==> src/rtl/fetch_pkg.sv <==
// Shared fetch-stage types and constants, also consumed by decode.
package fetch_pkg;

    localparam int unsigned INST_BYTES = 4;
    localparam int unsigned XLEN       = 32;

    // Canonical NOP (addi x0, x0, 0) used when decode squashes a slot.
    localparam logic [XLEN-1:0] NOP_INST = 32'h0000_0013;

    typedef struct packed {
        logic [XLEN-1:0] inst;
        logic [XLEN-1:0] pc;
    } fetch_entry_t;

endpackage

==> src/rtl/fetch_fifo.sv <==
// Small synchronous FIFO with flush; head is read straight from the storage registers.
module fetch_fifo #(
    parameter int unsigned WIDTH = 64,
    parameter int unsigned DEPTH = 2,
    localparam int unsigned PTR_W = (DEPTH > 1) ? $clog2(DEPTH) : 1,
    localparam int unsigned CNT_W = $clog2(DEPTH + 1)
) (
    input  logic             clk,
    input  logic             rst,
    input  logic             push_i,
    input  logic [WIDTH-1:0] push_data_i,
    input  logic             pop_i,
    input  logic             flush_i,
    output logic [WIDTH-1:0] head_o,
    output logic             full_o,
    output logic             empty_o,
    output logic [CNT_W-1:0] count_o
);

    logic [WIDTH-1:0] mem_q [DEPTH];
    logic [PTR_W-1:0] rd_ptr_q;
    logic [PTR_W-1:0] wr_ptr_q;
    logic [CNT_W-1:0] count_q;
    logic             do_push;
    logic             do_pop;

    function automatic logic [PTR_W-1:0] ptr_inc(input logic [PTR_W-1:0] p);
        return (32'(p) == DEPTH - 1) ? '0 : p + PTR_W'(1);
    endfunction

    assign full_o  = (count_q == CNT_W'(DEPTH));
    assign empty_o = (count_q == '0);
    assign count_o = count_q;
    assign head_o  = mem_q[rd_ptr_q];
    assign do_push = push_i && !full_o;
    assign do_pop  = pop_i && !empty_o;

    // Flush wins over a same-cycle push so squashed data never becomes visible.
    always_ff @(posedge clk) begin
        if (rst) begin
            for (int i = 0; i < int'(DEPTH); i++) begin
                mem_q[i] <= '0;
            end
            rd_ptr_q <= '0;
            wr_ptr_q <= '0;
            count_q  <= '0;
        end else if (flush_i) begin
            rd_ptr_q <= '0;
            wr_ptr_q <= '0;
            count_q  <= '0;
        end else begin
            if (do_push) begin
                mem_q[wr_ptr_q] <= push_data_i;
                wr_ptr_q        <= ptr_inc(wr_ptr_q);
            end
            if (do_pop) begin
                rd_ptr_q <= ptr_inc(rd_ptr_q);
            end
            count_q <= count_q + CNT_W'(do_push) - CNT_W'(do_pop);
        end
    end

endmodule

==> src/rtl/fetch_unit.sv <==
// Instruction fetch: PC generation, credit-limited in-order memory requests,
// PC-tagged instruction queue and branch redirect with wrong-path squashing.
module fetch_unit
    import fetch_pkg::*;
#(
    parameter int unsigned           DATA_WIDTH = 32,
    parameter int unsigned           ADDR_WIDTH = 32,
    parameter logic [ADDR_WIDTH-1:0] RESET_PC   = '0,
    parameter int unsigned           FIFO_DEPTH = 2
) (
    input  logic                  clk,
    input  logic                  rst,
    input  logic                  br_taken,
    input  logic [ADDR_WIDTH-1:0] br_target,
    output logic                  imem_req_valid,
    output logic [ADDR_WIDTH-1:0] imem_req_addr,
    input  logic                  imem_req_ready,
    input  logic                  imem_rsp_valid,
    input  logic [DATA_WIDTH-1:0] imem_rsp_data,
    output logic                  inst_valid,
    output logic [DATA_WIDTH-1:0] inst,
    output logic [ADDR_WIDTH-1:0] inst_pc,
    input  logic                  inst_ready
);

    localparam int unsigned CNT_W   = $clog2(FIFO_DEPTH + 1);
    localparam int unsigned ENTRY_W = DATA_WIDTH + ADDR_WIDTH;

    logic [ADDR_WIDTH-1:0] pc_q;
    logic [ADDR_WIDTH-1:0] pc_d;
    logic [CNT_W-1:0]      drop_cnt_q;
    logic [CNT_W-1:0]      drop_cnt_d;
    logic [CNT_W-1:0]      outstanding;
    logic [CNT_W-1:0]      occupancy;
    logic [ADDR_WIDTH-1:0] rsp_pc;
    logic [ENTRY_W-1:0]    iq_head;
    logic                  iq_full;
    logic                  iq_empty;
    logic                  pq_full;
    logic                  pq_empty;
    logic                  req_fire;
    logic                  rsp_fire;
    logic                  rsp_keep;
    logic                  pop_fire;

    // Credit covers both in-flight requests and queued instructions, so the queue never overflows.
    assign imem_req_valid = !rst && ((32'(outstanding) + 32'(occupancy)) < FIFO_DEPTH);
    assign imem_req_addr  = pc_q;
    assign req_fire       = imem_req_valid && imem_req_ready;
    assign rsp_fire       = imem_rsp_valid && (outstanding != '0);
    assign rsp_keep       = rsp_fire && (drop_cnt_q == '0);

    assign inst_valid = !iq_empty;
    assign inst       = iq_head[ENTRY_W-1 -: DATA_WIDTH];
    assign inst_pc    = iq_head[ADDR_WIDTH-1:0];
    assign pop_fire   = inst_valid && inst_ready;

    always_comb begin
        pc_d       = pc_q;
        drop_cnt_d = drop_cnt_q;
        if (req_fire) begin
            pc_d = pc_q + ADDR_WIDTH'(INST_BYTES);
        end
        if (rsp_fire && (drop_cnt_q != '0)) begin
            drop_cnt_d = drop_cnt_q - CNT_W'(1);
        end
        // Everything still in flight after this cycle belongs to the old path.
        if (br_taken) begin
            pc_d       = br_target & ~ADDR_WIDTH'(INST_BYTES - 1);
            drop_cnt_d = outstanding + CNT_W'(req_fire) - CNT_W'(rsp_fire);
        end
    end

    always_ff @(posedge clk) begin
        if (rst) begin
            pc_q       <= RESET_PC;
            drop_cnt_q <= '0;
        end else begin
            pc_q       <= pc_d;
            drop_cnt_q <= drop_cnt_d;
        end
    end

    fetch_fifo #(
        .WIDTH (ENTRY_W),
        .DEPTH (FIFO_DEPTH)
    ) u_inst_q (
        .clk         (clk),
        .rst         (rst),
        .push_i      (rsp_keep),
        .push_data_i ({imem_rsp_data, rsp_pc}),
        .pop_i       (pop_fire),
        .flush_i     (br_taken),
        .head_o      (iq_head),
        .full_o      (iq_full),
        .empty_o     (iq_empty),
        .count_o     (occupancy)
    );

    // Outstanding-request PC record; its count is the outstanding counter.
    fetch_fifo #(
        .WIDTH (ADDR_WIDTH),
        .DEPTH (FIFO_DEPTH)
    ) u_req_pc_q (
        .clk         (clk),
        .rst         (rst),
        .push_i      (req_fire),
        .push_data_i (pc_q),
        .pop_i       (rsp_fire),
        .flush_i     (1'b0),
        .head_o      (rsp_pc),
        .full_o      (pq_full),
        .empty_o     (pq_empty),
        .count_o     (outstanding)
    );

    a_rsp_has_request: assert property (@(posedge clk) disable iff (rst)
        imem_rsp_valid |-> !pq_empty);
    a_req_record_room: assert property (@(posedge clk) disable iff (rst)
        req_fire |-> !pq_full);
    a_queue_no_overflow: assert property (@(posedge clk) disable iff (rst)
        rsp_keep |-> !iq_full);

endmodule

==> config.mk <==
export PLATFORM = ihp-sg13g2
export DESIGN_NAME = fetch_unit
export DESIGN_NICKNAME = d
export VERILOG_FILES = /design/src/rtl/fetch_pkg.sv /design/src/rtl/fetch_fifo.sv /design/src/rtl/fetch_unit.sv
export SDC_FILE = /design/constraint.sdc
export NUM_CORES = 1
export LEC_CHECK = 0
export BUFFER_PORTS_ARGS = -buffer_cell sg13g2_buf_2
export CORE_ASPECT_RATIO = 0.6
export CORE_UTILIZATION = 57
export DETAILED_ROUTE_END_ITERATION = 6
export GPL_ROUTABILITY_DRIVEN = 0
export GPL_TIMING_DRIVEN = 0
export MAX_ROUTING_LAYER = Metal4
export PLACE_DENSITY = 0.78
export REMOVE_ABC_BUFFERS = 1
export SETUP_SLACK_MARGIN = 0.2
export SYNTH_ARGS = -nofsm -noshare
export SYNTH_HDL_FRONTEND = slang
export SYNTH_SLANG_ARGS = --single-unit
==> constraint.sdc <==
create_clock -name clk -period 1.8 [get_ports clk]
set_clock_uncertainty 0.2 [all_clocks]
set_input_delay 0.18 -clock clk [delete_from_list [all_inputs] [get_ports clk]]
set_output_delay 0.18 -clock clk [all_outputs]
set_load 0.01 [all_outputs]
Word level (Yosys, flattened, before mapping)
Memory sizes are Yosys's and may differ from the RTL's. A register that Yosys moved wholly into a read port is not among the register bits. Index checks and enable logic that the tools add are counted.

Register bits after elaboration: 42. Latch bits: 0. Memory bits (writable): 192. ROM bits: 0. Output and inout port bits: 98. Word-level logic and storage cells: 79. Memories: 2.

Add/subtract/negate cells: 13. Multipliers: 0. Div/mod/pow operators: 0. Magnitude comparators: 1. Eq/ne operators: 2. Shift operators: 0. Multiplexer cells: 27. Bitwise operators: 0. Reductions and logical operators: 25.

Memory list: u_inst_q.mem_q (words 2, bits a word 64, read ports 1, clocked after Yosys merged registers in 1, wr ports 2, line fetch_fifo.sv:20) `logic [WIDTH-1:0] mem_q [DEPTH];`; u_req_pc_q.mem_q (words 2, bits a word 32, read ports 1, clocked after Yosys merged registers in 1, wr ports 2, line fetch_fifo.sv:20).

Operators by type and width (count): 32-bit 2-to-1 mux (3); 64-bit 2-to-1 mux (1); 64-bit OR reduction (1); 32-bit by 3-bit adder with 32-bit output (second input constant) (1); 32-bit OR reduction (1); 1-bit 2-to-1 mux (21); 1-bit logical AND (10); 2-bit nonzero test (4); 2-bit by 1-bit adder with 2-bit output (3); 2-bit zero test (3); 2-bit by 1-bit subtractor with 2-bit output (3); 1-bit zero test (5); 1-bit adder (second input constant) (4); 2-bit equality test (second input constant) (2); 2-bit 2-to-1 mux (2); 2-bit by 2-bit adder with 3-bit output (1); 3-bit by 2-bit less-than comparator with 1-bit output (second input constant) (1); 2-bit OR reduction (1); 2-bit by 1-bit subtractor with 2-bit output (second input constant) (1).

Longest topological paths before layout
Word-level depth: 10. Mapped depth: 9. Mapped depth without buffers: 5.

Cells and area by module
Synthesis repeated with hierarchy kept, for this count alone.

Cell total of the unflattened synthesis: 1041. Area total of the unflattened synthesis: 21830.9 sq um.

By module, submodules not included: fetch_fifo (u_inst_q) (times used 1, cells each 520, area each 11906.1 sq um, seq. area each 6515.5 sq um); fetch_fifo (u_req_pc_q) (times used 1, cells each 276, area each 6274.2 sq um, seq. area each 3380.2 sq um); fetch_unit (times used 1, cells each 245, area each 3650.6 sq um, seq. area each 1567.6 sq um).

Worst setup path after synthesis
No wires, ideal clock.

Path kind: register to register. Start point: reg pc_q[2] (netlist: imem_req_addr[2]). End point: reg pc_q[26] (netlist: imem_req_addr[26]). Setup time: 0.129 ns. Data arrival time: 1.155 ns. Data required time: 1.471 ns. Slack: 0.315 ns. Cell stages (with the launch flop): 9. Path buffers: 3. Path through: dfrbpq_1 > buf_8 > nand4_1 > buf_4 > or3_1 > buf_4 > nor4_1 > mux2_1 > nor3_1.

Longest elaborated chain between the ends: 3.

Ends and longest elaborated chain: from (decl) (line fetch_unit.sv:29) `logic [ADDR_WIDTH-1:0] pc_q;`; from (signal assigned) (line fetch_unit.sv:79) `pc_q <= pc_d;`; 32-bit by 3-bit adder with 32-bit output (line fetch_unit.sv:62) `pc_d = pc_q + ADDR_WIDTH'(INST_BYTES);`; 32-bit 2-to-1 mux (line fetch_unit.sv:61) `if (req_fire) begin`; 32-bit 2-to-1 mux (line fetch_unit.sv:68) `if (br_taken) begin`.

Every way passes these cells. The select of a mux whose other input is x is not followed. A chain may end at the register's enable or synchronous reset.

==> out/results.ini <==
[route]
drt-metal2-wl_mm=25.5
drtIter0Drc=717
drt_pass1_iterations=5
drc=0
vias_per_cell=5.65
final_antenna_net_count=0
wl_per_cell_um=26.2
vias=9989
metal4_length_mm=2.04
wl_mm=46.3
wl_metal3_mm=18.7

[grt]
grt_max_degree=9
grt_antenna_before_repair=0
overflow=0
grt_pass1_vias=10100
grt_pass1_wl_mm=70.0
grt_use_total=0.161

[clock_network]
cts_buffers=38
insertion_delay_ps=280
path_clk_slew_ps=30
htree_levels=3
ctsLongestPathBuffers=3
cts_tree=done
cts-root-buf=buf_8
clock_sink_count=226

[floorplanning]
nWellTaps=0
die-height_um=180
ios=168
core-area_um2=34700
die_x_um=277
start_util=0.578
fp.dieArea_um2=50000
core.rowCount=38

[timing]
tightest_slew_ps=231
fin_crit_sh=0.886
max_slew_margin=0.908
rsz0062_at_grt=yes
drv_fanout=0
hold_viol_final=0
tns_ps=0
slew_violations=0
min_period_ps=1600
max_freq_ghz=0.627
setup_viol=0

[setup_path]
cp-end-kind=register
ff2ff_setup_slack_ps=200
cp_max_fo=8
critPathRequiredTime_ps=1750
endpoint=u_req_pc_q.mem_q[0][2]
cp-startpoint=u_inst_q.count_o[0]
start_kind=register
critical_path_arrival_ps=1540
worstSetupPathType=reg -> reg
rr_worst_depth=11
rr_startpoint=u_inst_q.count_o[0]
timing.rr.end=u_req_pc_q.mem_q[0][2]

[synthesis]
synth-seq-cells=226
synth_cells=1186
syn_area_per_cell_um2=16.9
yosys_warnings=1
yosysSeqAreaShare=0.552
synth-main-ff-cell=dfrbpq_1
synth.distinct_cells=33
synth_area_um2=20100

[layout]
synthToLayoutAreaGrowth_pct=37.8
drive_gt1_frac=0.189
n_antenna_cell=0
final_cell_count_no_fill=1768
nets=1836

[placed_design]
placedCellCount=1607
port_buffers=161
post-dp-hpwl_mm=33.0

[power]
p_leak_nw=673
ir_drop_v=0.00881
total_power_mw=12.3
power.density_nw_per_um2=444

[min_path]
hp-class=in -> reg

[run]
cap_viol_max_count=0

[outcome]
status=finished clean

final cells by class:
| class | instances | area, µm² |
|---|---|---|
| Fill cell | 1331 | 7080 |
| Inverter | 16 | 88.9 |
| Multi-Input combinational cell | 824 | 7960 |
| Timing Repair Buffer | 430 | 5130 |
| Sequential cell | 226 | 11100 |
| Tie cell | 230 | 1670 |
| Clock buffer | 42 | 1710 |
layer usage:
layer / vias up / global-route usage / share of wire
Metal2: 4537 / 0.301 / 0.55
Metal1: 5116 / - / -
Metal5: - / - / 0
Metal3: 336 / 0.176 / 0.40
Metal4: 0 / 0.00189 / 0.044
Yosys cell counts, drive strengths merged (3+ instances only):
cell | count | share of area
a21oi | 60 | 0.027
a221oi | 4 | 0.0029
and2 | 8 | 0.0036
and3 | 4 | 0.0025
and4 | 6 | 0.0043
buf | 118 | 0.053
dfrbpq | 226 | 0.55
inv | 16 | 0.0043
mux2 | 64 | 0.058
nand2 | 267 | 0.097
nand3 | 70 | 0.032
nand4 | 7 | 0.0038
nor2 | 22 | 0.0081
nor2b | 35 | 0.016
nor3 | 11 | 0.0053
nor4 | 12 | 0.0071
o21ai | 216 | 0.098
or2 | 3 | 0.0014
or3 | 4 | 0.0025
xnor2 | 23 | 0.017
xor2 | 4 | 0.0029
cells in the final DEF (no fill, tap or decap), types with 3 or more instances in the layout:
| cell type | synthesis | layout |
|---|---|---|
| a21oi_1 | 60 | 57 |
| a21oi_2 | 0 | 3 |
| a221oi_1 | 4 | 4 |
| and2_1 | 8 | 8 |
| and3_1 | 4 | 3 |
| and4_1 | 6 | 5 |
| buf_1 | 61 | 116 |
| buf_16 | 0 | 42 |
| buf_2 | 42 | 187 |
| buf_4 | 12 | 13 |
| buf_8 | 3 | 48 |
| dfrbpq_1 | 226 | 209 |
| dfrbpq_2 | 0 | 17 |
| dlygate4sd3_1 | 0 | 66 |
| inv_1 | 16 | 15 |
| mux2_1 | 64 | 64 |
| nand2_1 | 267 | 262 |
| nand2_2 | 0 | 5 |
| nand3_1 | 70 | 70 |
| nand4_1 | 7 | 7 |
| nor2_1 | 21 | 18 |
| nor2_2 | 1 | 4 |
| nor2b_1 | 35 | 34 |
| nor3_1 | 10 | 8 |
| nor3_2 | 1 | 3 |
| nor4_1 | 11 | 5 |
| nor4_2 | 1 | 7 |
| o21ai_1 | 216 | 216 |
| or2_1 | 3 | 3 |
| or3_1 | 4 | 3 |
| tiehi | 1 | 226 |
| tielo | 1 | 4 |
| xnor2_1 | 23 | 23 |
| xor2_1 | 4 | 4 |
registers in the layout, indices dropped and copies added, names as in the netlist, named ones only:
register,cells
u_inst_q.count_o,2
u_req_pc_q.count_o,2
u_req_pc_q.wr_ptr_q,1
u_inst_q.wr_ptr_q,1
u_req_pc_q.mem_q,60
imem_req_addr,30
u_inst_q.rd_ptr_q,1
u_inst_q.mem_q,124
drop_cnt_q,2
u_req_pc_q.rd_ptr_q,1
worst min path at each step:
stage | startpoint | end | cells after the start
6_report | imem_req_ready | imem_req_addr[5] | 5
5_1_grt | imem_rsp_valid | u_req_pc_q.count_o[1] | 5
4_1_cts | imem_req_ready | imem_req_addr[5] | 5
3_5_place_dp | u_inst_q.mem_q[0][28] | u_inst_q.mem_q[0][28] | 2
3_3_place_gp | u_inst_q.mem_q[1][20] | u_inst_q.mem_q[1][20] | 2
2_1_floorplan | rst | imem_req_addr[5] | 1
stage by stage:
step | hold WS (ps) | area [µm²] | util | worst slack (ps)
detailed placement | 87.6 | 23200 | 0.668 | -940
global placement | 82.3 | 22100 | 0.637 | -2580
finish | 60.4 | 27700 | 0.796 | 205
CTS | 5.34 | 26800 | 0.770 | 162
global route | 87.1 | 27700 | 0.796 | 104
floorplan | 32.7 | 20700 | - | -1340
cell families after synthesis:
logic type      Yosys count  share of synthesized area
other cells               2                   0.000723
simple gates            452                      0.184
xor+xnor                 27                     0.0195
flops                   226                      0.552
compound gates          281                      0.128
buf+inv                 134                     0.0576
mux                      64                     0.0579
worst max-delay path, stage by stage (launching register included):
cell	delay, ps
dfrbpq_2	200
a21oi_2	110
nand3_1	130
buf_8	120
buf_4	100
nor2_2	90
buf_2	110
buf_8	80
buf_8	80
buf_8	90
nand2_1	80
o21ai_1	60
where the power goes:
part           internal, mW  switching [mW]
combinational         0.324           0.391
sequential             6.96          0.0741
clock                  3.02            1.52
total                  10.3            1.98
what timing repair did:
action | in CTS | in global routing
hold buffers | 66 | 0
setup buffers | 19 | 34
endpoints found under the hold margin | 99 | 0
resized for setup | 139 | 93
pin swaps | 13 | 37
setup endpoints to repair | 269 | 224
(Power assumes the default switching activity.)
